### config.mk
export PLATFORM = ihp-sg13g2
export DESIGN_NAME = cpu_trace_recorder
export DESIGN_NICKNAME = d
export VERILOG_FILES = /design/src/rtl/cpu_trace_pkg.sv /design/src/rtl/cpu_trace_recorder_ring.sv /design/src/rtl/cpu_trace_recorder.sv
export SDC_FILE = /design/constraint.sdc
export NUM_CORES = 1
export LEC_CHECK = 0
export ABC_AREA = 1
export ABC_CLOCK_PERIOD_IN_PS = 2880
export BUFFER_PORTS_ARGS = -buffer_cell sg13g2_buf_2
export CORE_ASPECT_RATIO = 1.25
export CORE_MARGIN = 20
export CORE_UTILIZATION = 44
export DETAILED_ROUTE_END_ITERATION = 16
export REMOVE_ABC_BUFFERS = 1
export SLEW_MARGIN = 20
export SYNTH_ARGS = -nofsm -noshare
export SYNTH_HDL_FRONTEND = slang
export SYNTH_SLANG_ARGS = --single-unit
### constraint.sdc
create_clock -name clk_i -period 2.88 [get_ports clk_i]
set_clock_uncertainty 0.2 [all_clocks]
set_input_delay 0.144 -clock clk_i [delete_from_list [all_inputs] [get_ports clk_i]]
set_output_delay 0.144 -clock clk_i [all_outputs]
set_load 0.02 [all_outputs]
### src/rtl/cpu_trace_pkg.sv
// Shared types and helpers for the CPU trace recorder.
// Optional build macro: TRACE_PC_FILTER_EN (see cpu_trace_recorder).
package cpu_trace_pkg;

    typedef enum logic [1:0] {
        ST_IDLE,
        ST_RUN,
        ST_HALTED,
        ST_TIMEOUT
    } state_e;

    localparam int unsigned TRACE_XLEN = 32;
    localparam int unsigned TRACE_ILEN = 32;

    typedef struct packed {
        logic [TRACE_XLEN-1:0] pc;
        logic [TRACE_ILEN-1:0] instr;
    } trace_entry_t;

    // Increment that sticks at the all-ones value of a w-bit counter.
    function automatic logic [63:0] sat_inc(
        input logic [63:0] v,
        input int unsigned w
    );
        logic [63:0] top;
        top = (w >= 64) ? '1 : ((64'd1 << w) - 64'd1);
        return (v >= top) ? v : v + 64'd1;
    endfunction

endpackage

### src/rtl/cpu_trace_recorder_ring.sv
// Circular trace buffer with overwrite/drop policy and a drop counter.
// Output is first-word fall-through from the read pointer.
module trace_ring_buffer
    import cpu_trace_pkg::*;
#(
    parameter int unsigned DEPTH = 16,
    parameter int unsigned W     = 64,
    parameter int unsigned WRAP  = 1,
    parameter int unsigned CNT_W = 32
) (
    input  logic             clk_i,
    input  logic             rst_i,
    input  logic             push_i,
    input  logic [W-1:0]     data_i,
    input  logic             pop_i,
    output logic [W-1:0]     data_o,
    output logic             empty_o,
    output logic             full_o,
    output logic [CNT_W-1:0] dropped_o
);

    localparam int unsigned PW = $clog2(DEPTH);

    logic [PW-1:0]    rptr_q, rptr_d;
    logic [PW-1:0]    wptr_q, wptr_d;
    logic [PW:0]      cnt_q, cnt_d;
    logic [CNT_W-1:0] drop_q, drop_d;
    logic [W-1:0]     mem_q [DEPTH];
    logic             wr_en;
    logic             ovr;
    logic             do_pop;
    logic             empty;
    logic             full;

    assign empty  = (cnt_q == '0);
    assign full   = (cnt_q == (PW+1)'(DEPTH));
    assign do_pop = pop_i && !empty;

    always_comb begin
        rptr_d = rptr_q;
        wptr_d = wptr_q;
        cnt_d  = cnt_q;
        drop_d = drop_q;
        wr_en  = 1'b0;
        ovr    = 1'b0;
        if (do_pop) begin
            rptr_d = rptr_q + PW'(1);
        end
        if (push_i) begin
            if (!full || do_pop) begin
                wr_en  = 1'b1;
                wptr_d = wptr_q + PW'(1);
            end else if (WRAP != 0) begin
                // Full: the oldest slot is reused and the reader skips it.
                wr_en  = 1'b1;
                ovr    = 1'b1;
                wptr_d = wptr_q + PW'(1);
                rptr_d = rptr_q + PW'(1);
                drop_d = CNT_W'(sat_inc(64'(drop_q), CNT_W));
            end else begin
                drop_d = CNT_W'(sat_inc(64'(drop_q), CNT_W));
            end
        end
        if (wr_en && !do_pop && !ovr) begin
            cnt_d = cnt_q + (PW+1)'(1);
        end else if (!wr_en && do_pop) begin
            cnt_d = cnt_q - (PW+1)'(1);
        end
    end

    always_ff @(posedge clk_i) begin
        if (!rst_i) begin
            rptr_q <= '0;
            wptr_q <= '0;
            cnt_q  <= '0;
            drop_q <= '0;
        end else begin
            rptr_q <= rptr_d;
            wptr_q <= wptr_d;
            cnt_q  <= cnt_d;
            drop_q <= drop_d;
        end
    end

    always_ff @(posedge clk_i) begin
        if (rst_i && wr_en) begin
            mem_q[wptr_q] <= data_i;
        end
    end

    assign data_o    = empty ? '0 : mem_q[rptr_q];
    assign empty_o   = empty;
    assign full_o    = full;
    assign dropped_o = drop_q;

endmodule

### src/rtl/cpu_trace_recorder.sv
// Run control, cycle/retire counters and halt/timeout detection for ID-stage trace.
// Define TRACE_PC_FILTER_EN to add pc_lo_i/pc_hi_i push filtering.
module cpu_trace_recorder
    import cpu_trace_pkg::*;
#(
    parameter int unsigned XLEN       = 32,
    parameter int unsigned ILEN       = 32,
    parameter int unsigned DEPTH      = 16,
    parameter int unsigned HALT_ZEROS = 1,
    parameter int unsigned MAX_CYCLES = 4096,
    parameter int unsigned WRAP       = 1,
    parameter int unsigned CNT_W      = 32
) (
    input  logic             clk_i,
    input  logic             rst_i,
    input  logic             start_i,
    input  logic             valid_i,
    input  logic [XLEN-1:0]  pc_i,
    input  logic [ILEN-1:0]  instr_i,
`ifdef TRACE_PC_FILTER_EN
    input  logic [XLEN-1:0]  pc_lo_i,
    input  logic [XLEN-1:0]  pc_hi_i,
`endif
    input  logic             pop_i,
    output logic [XLEN-1:0]  pop_pc_o,
    output logic [ILEN-1:0]  pop_instr_o,
    output logic             empty_o,
    output logic             full_o,
    output logic [CNT_W-1:0] dropped_o,
    output logic [CNT_W-1:0] cycle_cnt_o,
    output logic [CNT_W-1:0] retired_cnt_o,
    output logic             halt_o,
    output logic             timeout_o
);

    localparam int unsigned EW = XLEN + ILEN;

    state_e           state_q, state_d;
    logic [CNT_W-1:0] cyc_q, cyc_d;
    logic [CNT_W-1:0] ret_q, ret_d;
    logic [3:0]       zr_q, zr_d;
    logic [3:0]       zr_inc;
    logic             halt_hit;
    logic             budget_hit;
    logic             rec;
    logic             in_range;
    logic             push;
    logic [EW-1:0]    pop_data;

`ifdef TRACE_PC_FILTER_EN
    assign in_range = (pc_i >= pc_lo_i) && (pc_i <= pc_hi_i);
`else
    assign in_range = 1'b1;
`endif

    assign zr_inc     = 4'(sat_inc(64'(zr_q), 4));
    assign halt_hit   = valid_i && (instr_i == '0)
                        && (zr_inc >= 4'(HALT_ZEROS));
    assign budget_hit = (MAX_CYCLES != 0)
                        && (cyc_q == CNT_W'(MAX_CYCLES - 1));

    always_comb begin
        state_d = state_q;
        cyc_d   = cyc_q;
        ret_d   = ret_q;
        zr_d    = zr_q;
        rec     = 1'b0;
        unique case (state_q)
            ST_IDLE: begin
                if (start_i) state_d = ST_RUN;
            end
            ST_RUN: begin
                if (!start_i) begin
                    state_d = ST_IDLE;
                end else if (budget_hit && !halt_hit) begin
                    // Budget spent: this cycle does no work.
                    state_d = ST_TIMEOUT;
                end else begin
                    cyc_d = CNT_W'(sat_inc(64'(cyc_q), CNT_W));
                    if (valid_i && (instr_i != '0)) begin
                        rec   = 1'b1;
                        ret_d = CNT_W'(sat_inc(64'(ret_q), CNT_W));
                        zr_d  = '0;
                    end else if (valid_i) begin
                        zr_d = zr_inc;
                    end
                    if (halt_hit) state_d = ST_HALTED;
                end
            end
            ST_HALTED, ST_TIMEOUT: begin
            end
        endcase
    end

    always_ff @(posedge clk_i) begin
        if (!rst_i) begin
            state_q <= ST_IDLE;
            cyc_q   <= '0;
            ret_q   <= '0;
            zr_q    <= '0;
        end else begin
            state_q <= state_d;
            cyc_q   <= cyc_d;
            ret_q   <= ret_d;
            zr_q    <= zr_d;
        end
    end

    assign push = rec && in_range;

    trace_ring_buffer #(
        .DEPTH (DEPTH),
        .W     (EW),
        .WRAP  (WRAP),
        .CNT_W (CNT_W)
    ) u_ring (
        .clk_i     (clk_i),
        .rst_i     (rst_i),
        .push_i    (push),
        .data_i    ({pc_i, instr_i}),
        .pop_i     (pop_i),
        .data_o    (pop_data),
        .empty_o   (empty_o),
        .full_o    (full_o),
        .dropped_o (dropped_o)
    );

    assign pop_pc_o      = pop_data[EW-1:ILEN];
    assign pop_instr_o   = pop_data[ILEN-1:0];
    assign cycle_cnt_o   = cyc_q;
    assign retired_cnt_o = ret_q;
    assign halt_o        = (state_q == ST_HALTED);
    assign timeout_o     = (state_q == ST_TIMEOUT);

endmodule

==> results of run 1 <==
==> layout by cell type, fill, tap and decap left out, types with 5 or more instances in the layout <==
cell type / count
nor2_1: 78
nand4_1: 19
a21oi_1: 246
nand3_1: 689
buf_4: 153
inv_1: 169
nor3_1: 21
a21o_1: 6
a221oi_1: 6
nor2b_1: 13
nand2_2: 65
a21oi_2: 33
nand2b_1: 505
buf_1: 599
nand2_1: 1269
dfrbpq_2: 8
inv_2: 7
nor4_1: 11
buf_8: 160
buf_16: 237
nor2_2: 42
tiehi: 1135
nor3_2: 24
nand3b_1: 14
mux2_1: 5
dlygate4sd3_1: 77
a22oi_1: 110
dfrbpq_1: 1127
xnor2_1: 28
o21ai_1: 1052
buf_2: 350
==> metal layers <==
layer | GRT usage [%] | routed length (um) | up-vias | part of all wire [%]
Metal1 | - | - | 24500 | -
Metal2 | 26.2 | 118000 | 21900 | 52
Metal3 | 17.8 | 102000 | 1063 | 45
Metal4 | 0.144 | 7060 | 4 | 3.1
Metal5 | 0 | 24 | - | 0.011
==> logic make-up after synthesis <==
| kind of cell | after synthesis | synth area share, % |
|---|---|---|
| AO/OA/AOI/OAI | 1453 | 13.7 |
| AND/OR/NAND/NOR | 2756 | 23.1 |
| multiplexers | 5 | 0.0924 |
| buffers and inverters | 757 | 6.05 |
| flip-flops | 1135 | 56.6 |
| other | 1 | 0.00739 |
| XOR/XNOR | 30 | 0.443 |
==> cell type report <==
cell class / count / area share, %
Clock buffer: 205 / 7.29
Clock inverter: 1 / 0.00427
Inverter: 176 / 0.771
Multi-Input combinational cell: 4244 / 29.2
Sequential cell: 1135 / 43.6
Tie cell: 1135 / 6.46
Timing Repair Buffer: 1371 / 12.7
==> stage by stage <==
| stage | setup slack, ns | setup TNS (ns) | hold slack (ns) | utilization, % |
|---|---|---|---|---|
| 4_1_cts | 0.0140 | 0 | 0.00380 | 56.9 |
| 5_1_grt | -0.135 | -8.63 | 0.0197 | 57.5 |
| 3_5_place_dp | -0.824 | -462.96 | 0.0768 | 52.1 |
| 3_3_place_gp | -0.420 | -351.55 | 0.0728 | 52.1 |
| 2_1_floorplan | -6.18 | -2302.88 | 0.0256 | - |
| 6_report | 0.0722 | 0 | 0.0820 | 57.5 |
==> worst max-delay path: cells and delay by family, from the launching register on <==
kind	cells	cell delay, ns
and+or+nand+nor	16	2.04
DFF	1	0.20
buffers and inverters	3	0.28
==> report_power, final <==
part	switching, mW	internal (mW)
Sequential	0.227	22.2
Clock	5.07	10.4
Combinational	4.68	2.43
==> sequential cells by signal (all words and copies together) (netlist names) <==
| name | cells |
|---|---|
| retired_cnt_o | 32 |
| u_ring.mem_q | 1024 |
| u_ring.cnt_q | 5 |
| cycle_cnt_o | 32 |
| u_ring.rptr_q | 4 |
| u_ring.wptr_q | 4 |
| state_q | 2 |
| u_ring.dropped_o | 32 |
==> worst max path at each step <==
stage / end / from / slack (ns)
4_1_cts: pop_pc_o[28] / u_ring.rptr_q[0]$_SDFF_PN0_ / 0.01
3_3_place_gp: u_ring.mem_q[11][60]$_DFFE_PP_ / instr_i[1] / -0.42
2_1_floorplan: pop_pc_o[31] / u_ring.rptr_q[1]$_SDFF_PN0_ / -6.18
5_1_grt: cycle_cnt_o[22]$_SDFFE_PN0P_ / cycle_cnt_o[1]$_SDFFE_PN0P_ / -0.13
6_report: cycle_cnt_o[21]$_SDFFE_PN0P_ / cycle_cnt_o[1]$_SDFFE_PN0P_ / 0.07
3_5_place_dp: u_ring.mem_q[11][53]$_DFFE_PP_ / instr_i[2] / -0.82
==> repair_timing <==
action                                  in CTS  in global routing
setup buffers                                1                 45
endpoints found under the setup margin      53                444
pin swaps                                    1                 38
endpoints found under the hold margin      745                  6
gates resized for setup                     13                195
hold buffers                                74                  3
==> results.toml, run 1 <==
[yosys]
syn_avg_cell_area_sq_um = 16.0
yosysTopAreaCell = "dfrbpq_1"
synth_top_area_share_pct = 56.6
ys_seq_elements = 1135
ys_seq_area_share_pct = 56.6
yosys_warnings = 1
syn-instance-count = 6137
synth_ff_type = "dfrbpq_1"
synthesis.area_sq_mm = 0.0982
yosysUniqueCellTypes = 32
yosys-top-cells-count = "1321 x nand2_1, 1135 x dfrbpq_1, 1052 x o21ai_1, 689 x nand3_1, 505 x nand2b_1"
yosys.cell_count.top_type = "nand2_1"
synthTopCellsByArea = "dfrbpq_1 57%, nand2_1 9.8%, o21ai_1 9.7%, nand3_1 6.4%, nand2b_1 4.7%"

[sta]
fmax_mhz = 356
drv_fanout = 1
fin_crit_sh_pct = 97.5
rsz0062_at_grt = "true"
fin_crit_ns = 2.81
slew_violations = 0
hold_viol = 0
setup_viol = 0
tightestPinTransition_ns = 0.491
relSlewSlack_pct = 80.4

[finish]
layoutNonFillerInstCount = 8267
fillerInstances = 11800
multi_input_area_sq_mm = 0.0372
area.sequential_sq_mm = 0.0556
num_antenna_cells = 0
area_growth_pct = 29.9
final_area_sq_mm = 0.128
final_layout_size_suffix_gt1_share_pct = 13.1
nets = 8323

[setup_path]
end_kind = "register"
crit_chain = "nand3_1 > nor3_2 > nand4_1 > nor3_2 > nand4_1 > nor3_2 > nand3_1 > nor3_2 > nand3_1 > nor3_2 > nand4_1 > nor3_2 > nand3_1 > buf_1 > buf_8 > buf_8 > nand3_1 > nand2_1 > nor2_2"
path_max_fanout = 6
crit_top_cell = "nor3_2"
worstSetupStartpointType = "register"
crit_slowest_cell = "dfrbpq_2"
reg2reg_to = "cycle_cnt_o[21]$_SDFFE_PN0P_"
rr_startpoint = "cycle_cnt_o[1]$_SDFFE_PN0P_"
criticalPathCategory = "reg -> reg"
slowest_delay_ns = 0.20
required_ns = 2.98
cp.arrival_ns = 2.91
r2r_cells = 19
reg2reg_slack_ns = 0.07

[outcome]
status = "finished with violations"
violations = "max-fanout violations"

[clock_network]
htreeDepth = 5
clockBufferDepth = 4
cts-buffers-inserted = 191
cts_sinks = 1135
cts_tree = "built"
cts_root_buffer = "buf_16"
insertion_delay_ns = 0.42
clk_pin_slew_ns = 0.02

[power]
power.total_mw = 45.0
power_density_mw_per_mm2 = 352
power_leakage_nw = 6710
ir_worst_vdd_mv = 13.6

[place]
portBuffers = 232
place_area_sq_mm = 0.116
dp_hpwl_um = 171000
placed_cells = 7939
gp_congestion = 0.527

[grt]
overflow = 0
grt_pass1_vias = 47400
grt.total_usage_pct = 10.8
antenna_found_initial = 0
grt_pass1_wl_um = 340000
grt_max_degree = 17

[min_path]
hold_path_depth = 2
min_from = "u_ring.mem_q[4][32]$_DFFE_PP_"
worstHoldEndpoint = "u_ring.mem_q[4][32]$_DFFE_PP_"
min_path_type = "reg -> reg"

[floorplanning]
die_area_sq_mm = 0.263
die_height_um = 568
rows = 139
initial_core_util_pct = 44.3
core-area_sq_mm = 0.222
taps = 0
io_pins = 233
die_x_um = 463

[detailed_routing]
drt_first_pass_iters = 5
wl_per_cell_um = 27.5
routed_via_density = 5.75
drc = 0
vias = 47500
antenna_left = 0
drt_iter0_markers = 2410
wl_um = 227000

[run]
max_cap_violations = 0
Note: power is estimated with default switching activity, not from simulation.
==> inputs of run 2 (changes only) <==
==> constraint.sdc (replaced) <==
create_clock -name clk_i -period 2.88 [get_ports clk_i]
set_clock_uncertainty 0.2 [all_clocks]
set_input_delay 0.576 -clock clk_i [delete_from_list [all_inputs] [get_ports clk_i]]
set_output_delay 0.576 -clock clk_i [all_outputs]
set_load 0.02 [all_outputs]
==> run 2 against run 1 <==
The flow finishes with violations (max-fanout violations, negative setup slack); flip-flop and latch count is the same; highest routed layer unchanged; global-route usage hardly changed; critical path depth is 12 higher; clock power hardly changed; maximum frequency is 3.1% lower; worst hold slack worse by 0.0011 ns; sequential power about the same; critical path type unchanged.
==> results.toml, run 2 (synthesis results as in run 1) <==
[sta]
tightestPinTransition_ns = 0.364
relSlewSlack_pct = 85.5
slew_violations = 0
fin_crit_sh_pct = 101
fin_setup_tns_ns = -0.0517
drv_fanout = 1
hold_viol = 0
layout_setup_ws_ns = -0.0173
setup_viol = 9
rsz0062_at_grt = "true"
fmax_mhz = 345
fin_crit_ns = 2.90
whs_ns = 0.0810

[outcome]
status = "finished with violations"
violations = "max-fanout violations, negative setup slack"

[finish]
largest_register_ffs = 1024
layout_commonest_cell = "nand2_1"
final_layout_size_suffix_gt1_share_pct = 15.3
area_growth_pct = 30.6
nets = 8344
regMostFlops = "u_ring.mem_q"
num_antenna_cells = 0
final_cell_mix = "1261 x nand2_1, 1135 x tiehi, 1123 x dfrbpq_1"

[detailed_routing]
vias = 47900
drt_first_pass_iters = 5
routed_via_density = 5.77
wl_per_cell_um = 27.6
drt_iter0_markers = 2604
drc = 0
wl_um = 229000
antenna_left = 0

[min_path]
hold_path_depth = 2
min_path_type = "reg -> reg"

[floorplanning]
die_x_um = 463
initial_core_util_pct = 44.3
io_pins = 233
taps = 0
die_height_um = 568
rows = 139
die_area_sq_mm = 0.263
core-area_sq_mm = 0.222

[clock_network]
cts_root_buffer = "buf_16"
clockBufferDepth = 4
clk_pin_slew_ns = 0.02
htreeDepth = 5
insertion_delay_ns = 0.43
cts_sinks = 1135
cts-buffers-inserted = 191
cts_tree = "built"

[grt]
grt_pass1_vias = 47300
grt_max_degree = 17
grt.total_usage_pct = 10.9
overflow = 0
antenna_found_initial = 0
grt_pass1_wl_um = 340000

[place]
portBuffers = 232
place_ws_ns = -0.758
dp_hpwl_um = 173000
gp_congestion = 0.527

[power]
p_comb_share_pct = 17.0
power_density_mw_per_mm2 = 355
power.total_mw = 45.5
power_leakage_nw = 6690
ir_worst_vdd_mv = 32.6
switchingPower_mw = 10.1
pwr-share-seq_pct = 49.2
p_int_mw = 35.4
swShare_pct = 22.3
p_clk_share_pct = 33.8

[setup_path]
cp.arrival_ns = 3.00
end_kind = "register"
required_ns = 2.98
path_max_fanout = 3
slowest_delay_ns = 0.19
criticalPathCategory = "reg -> reg"
r2r_cells = 31
crit_slowest_cell = "dfrbpq_2"
crit_top_cell = "buf_1"
worstSetupStartpointType = "register"

[run]
max_cap_violations = 0
## run 2: path summary, 6_finish.rpt
kind	startpoint	endpoint	slack, ns
worst max-delay path	cycle_cnt_o[2]$_SDFFE_PN0P_	cycle_cnt_o[8]$_SDFFE_PN0P_	-0.02
worst min-delay path	u_ring.mem_q[5][22]$_DFFE_PP_	u_ring.mem_q[5][22]$_DFFE_PP_	0.08
worst max register to register	cycle_cnt_o[2]$_SDFFE_PN0P_	cycle_cnt_o[8]$_SDFFE_PN0P_	-0.02
worst min register to register	u_ring.mem_q[5][22]$_DFFE_PP_	u_ring.mem_q[5][22]$_DFFE_PP_	0.08
## run 2: final cells by class
type,instances,area [sq um]
Sequential cell,1135,55600
Multi-Input combinational cell,4244,37400
Clock buffer,205,9300
Tie cell,1135,8240
Timing Repair Buffer,1392,16700
Fill cell,11800,93600
Clock inverter,1,5.44
Inverter,176,998
## run 2: timing repair
| action | in CTS | in global routing |
|---|---|---|
| pin swaps | 8 | 68 |
| endpoints found under the setup margin | 1089 | 1145 |
| endpoints found under the hold margin | 0 | 5 |
| gates resized for setup | 95 | 319 |
| setup buffers | 8 | 81 |
| hold buffers | 0 | 3 |
| cloned | 0 | 0 |
## run 2: layer usage
layer	routed length (um)	vias to the layer above	GRT usage [%]
Metal5	67	-	0
Metal1	-	24600	-
Metal4	9030	8	0.302
Metal3	102000	1271	17.9
Metal2	117000	22000	26.1
## run 2: worst max-delay path, delay by kind of cell, from the launching register on
kind	cells	cell delay, ns
DFF	1	0.19
AOI/OAI and AO/OA	1	0.03
buffers and inverters	24	1.68
and+or+nand+nor	6	0.68
## run 2: per-stage QoR
| step | cells | utilization, % | area [sq um] |
|---|---|---|---|
| after floorplan | 6690 | - | 101000 |
| after global placement | 7993 | 52.4 | 116000 |
| after detailed placement | 7994 | 52.4 | 116000 |
| after CTS | 8208 | 56.7 | 126000 |
| after global routing | 8288 | 57.8 | 128000 |
| final | 8288 | 57.8 | 128000 |
## run 2: power by group through the flow
stage	Clock [mW]	Sequential (mW)	Combinational [mW]
after floorplan	0	22.7	4.98
after global placement	0	22.6	7.07
after detailed placement	0	22.6	7.10
after CTS	15.5	22.4	7.24
after global routing	16.1	22.5	8.59
final	15.4	22.4	7.75
==> inputs of run 3 (changes only) <==
--- a/config.mk
+++ b/config.mk
@@ -16,4 +16,5 @@
 export SLEW_MARGIN = 20
 export SYNTH_ARGS = -nofsm -noshare
 export SYNTH_HDL_FRONTEND = slang
+export SYNTH_HIERARCHICAL = 1
 export SYNTH_SLANG_ARGS = --single-unit
==> run 3 against run 2 <==
The run ends with max-fanout violations unresolved; combinational power fell by 25%; synthesized cell count increased by 1.2%; clock-buffer cell count unchanged; sequential power hardly changed; first-iteration DRC count decreased by 4.9%; maximum frequency up 4.3%; worst hold slack gained 0.0029 ns; clock power barely moved; utilization is 0.64 points lower; global-route usage grew 0.17 points; cell count decreased by 0.22%; die area grew 0.12%; critical endpoint is now u_ring/mem_q[1][15]$_DFFE_PP_.
==> results.toml, run 3 <==
[place]
placed_cells = 8057
portBuffers = 232
dp_hpwl_um = 177000
place_ws_ns = -0.745
gp_congestion = 0.526

[setup_path]
path_delay_family = "simple AND/OR/NAND/NOR gates"
end_kind = "register"
slowest_delay_ns = 0.28
crit_start = "instr_i[27]"
criticalPathCategory = "in -> reg"
required_ns = 2.95
cp.depth = 20
reg2reg_to = "u_ring/dropped_o[10]$_SDFFE_PN0P_"
crit_chain = "buf_2 > nor4_2 > buf_2 > nand4_1 > nor2_2 > nand2_2 > nand4_1 > nor2_1 > nor2b_1 > nand2_2 > inv_2 > buf_1 > nand2_2 > nor3_1 > buf_2 > nand2_1 > buf_8 > buf_16 > buf_4 > o21ai_1"
path_buf_inv = 8
path_max_fanout = 8
r2r_cells = 17
rr_startpoint = "u_ring/dropped_o[0]$_SDFFE_PN0P_"
crit_end = "u_ring/mem_q[1][15]$_DFFE_PP_"
reg2reg_slack_ns = 0.24
cp.arrival_ns = 2.85
worstSetupStartpointType = "primary input"
crit_slowest_cell = "nor4_2"

[yosys]
syn-instance-count = 6212
synthTopCellsByArea = "dfrbpq_1 57%, nand2_1 10%, o21ai_1 9.6%, nand3_1 6.6%, nand2b_1 4.8%"
synth_xor_area_share_pct = 0.605
ys_seq_elements = 1135
synth_ff_type = "dfrbpq_1"
syn_avg_cell_area_sq_um = 15.8
synthesis.area_sq_mm = 0.0984
synth-simple-area-share_pct = 23.8
synth.mux.area_fraction_pct = 0.0184
yosys_warnings = 4
synth_compound_area_share_pct = 13.6
yosys-top-cells-count = "1374 x nand2_1, 1135 x dfrbpq_1, 1042 x o21ai_1, 715 x nand3_1, 541 x buf_1"
synth_top_area_share_pct = 56.5
yosysUniqueCellTypes = 36
ys_seq_area_share_pct = 56.5
yosysTopAreaCell = "dfrbpq_1"
synth_comb_area_leader = "simple AND/OR/NAND/NOR gates"
yosys.cell_count.top_type = "nand2_1"

[detailed_routing]
route.metal3.wl_um = 103000
drc = 0
drt_iter0_markers = 2477
wl_metal2_um = 120000
drt_first_pass_iters = 4
wl_per_cell_um = 27.8
routed_via_density = 5.76
dr_wl_metal4_um = 6920
wl_um = 230000
vias = 47600
antenna_left = 0

[sta]
rsz0062_at_grt = "true"
tightestPinTransition_ns = 0.344
relSlewSlack_pct = 86.3
hold_viol = 0
slew_violations = 0
setup_viol = 0
drv_fanout = 1
fin_crit_sh_pct = 96.4
fin_crit_ns = 2.78
layout_setup_ws_ns = 0.103
fin_setup_tns_ns = 0
fmax_mhz = 360

[clock_network]
htreeDepth = 5
cts-buffers-inserted = 191
cts_sinks = 1135
clk_pin_slew_ns = 0.02
cts_root_buffer = "buf_16"
insertion_delay_ns = 0.42
cts_tree = "built"
clockBufferDepth = 4

[power]
power.total_mw = 43.6
ir_worst_vdd_mv = 19.7
power_leakage_nw = 6720
power_density_mw_per_mm2 = 343

[floorplanning]
die_height_um = 569
die_x_um = 463
rows = 139
initial_core_util_pct = 44.3
core-area_sq_mm = 0.222
taps = 0
io_pins = 233
die_area_sq_mm = 0.263

[outcome]
status = "finished with violations"
violations = "max-fanout violations"

[finish]
final_cell_mix = "1361 x nand2_1, 1135 x tiehi, 1134 x dfrbpq_1"
nets = 8325
largest_register_ffs = 1024
layout_commonest_cell = "nand2_1"
final_layout_size_suffix_gt1_share_pct = 13.3
layoutNonFillerInstCount = 8270
regMostFlops = "u_ring/mem_q"
area_growth_pct = 29.0

[grt]
antenna_found_initial = 1
grt_pass1_vias = 48000
overflow = 0
grt_pass1_wl_um = 346000
grt_max_degree = 17
grt.total_usage_pct = 11.1

[min_path]
min_path_type = "reg -> reg"
min_from = "u_ring/mem_q[12][42]$_DFFE_PP_"

[run]
max_cap_violations = 0
-- run 3: cell types whose count changed in the layout (fill, tap and decap cells not counted), sizes merged, moves of 5 or more --
cell | previous run | this run
buf | 1594 | 1489
o21ai | 1052 | 1042
nand2 | 1334 | 1392
inv | 177 | 182
a221oi | 6 | 1
a22oi | 110 | 90
nand4 | 19 | 29
nand3b | 14 | 3
nand2b | 506 | 520
nor2b | 14 | 35
xnor2 | 28 | 37
a21oi | 279 | 310
nor2 | 120 | 85
nand3 | 689 | 715
-- run 3: layout make-up --
type                       instances  area [sq um]
timing repair buffer            1284         15200
inverter                         181           998
fill                           11900         95000
antenna                            1          5.44
tie                             1135          8240
multi-input combinational       4328         37600
clock inverter                     1          5.44
sequential                      1135         55600
clock buffer                     205          9300
-- run 3: logic make-up (layout without fill, tap and decap cells) --
| kind of cell | count (synthesis) | in the layout |
|---|---|---|
| AND/OR/NAND/NOR | 2840 | 2840 |
| XOR/XNOR | 41 | 41 |
| AO/OA/AOI/OAI | 1446 | 1446 |
| buffers and inverters | 747 | 1671 |
| other | 2 | 1136 |
| multiplexers | 1 | 1 |
| flip-flops | 1135 | 1135 |
-- run 3: what timing repair did --
item | 4_1_cts | 5_1_grt
hold buffers | 0 | 0
setup buffers | 0 | 7
pin swaps | 2 | 9
endpoints found under the setup margin | 1075 | 1000
resized for setup | 58 | 120
-- run 3: per-stage QoR --
step | utilization, % | hold slack (ns) | cell area (sq um)
after global routing | 57.2 | 0.00548 | 127000
after floorplan | - | 0.0657 | 102000
after CTS | 56.9 | 0.0160 | 126000
after detailed placement | 52.7 | 0.0769 | 117000
after global placement | 52.7 | 0.0726 | 117000
final | 57.2 | 0.0839 | 127000
-- run 3: metal layers --
metal	share of wire [%]	global-route usage (%)	vias to the layer above
Metal5	0.013	0	-
Metal1	-	-	24600
Metal2	52	26.9	22000
Metal4	3.0	0.0695	4
Metal3	45	18.1	1048
-- run 3: tightest hold or removal path, cell delays in order (launching register included) --
cell      delay, ns
dfrbpq_1       0.17
nand2_1        0.04
o21ai_1        0.04
-- run 3: worst min path at each step --
stage / slack [ns] / to / depth (start not counted)
final: 0.08 / u_ring/mem_q[12][42]$_DFFE_PP_ / 2
after global routing: 0.005 / u_ring/mem_q[1][45]$_DFFE_PP_ / 3
after CTS: 0.02 / u_ring/mem_q[1][45]$_DFFE_PP_ / 3
after detailed placement: 0.08 / u_ring/mem_q[13][39]$_DFFE_PP_ / 2
after global placement: 0.07 / u_ring/mem_q[9][25]$_DFFE_PP_ / 2
after floorplan: 0.07 / u_ring/mem_q[0][0]$_DFFE_PP_ / 2
-- run 3: power breakdown --
group	internal (mW)	switching, mW
combinational	2.05	3.78
clock	10.4	5.05
sequential	22.1	0.196
total	34.5	9.03
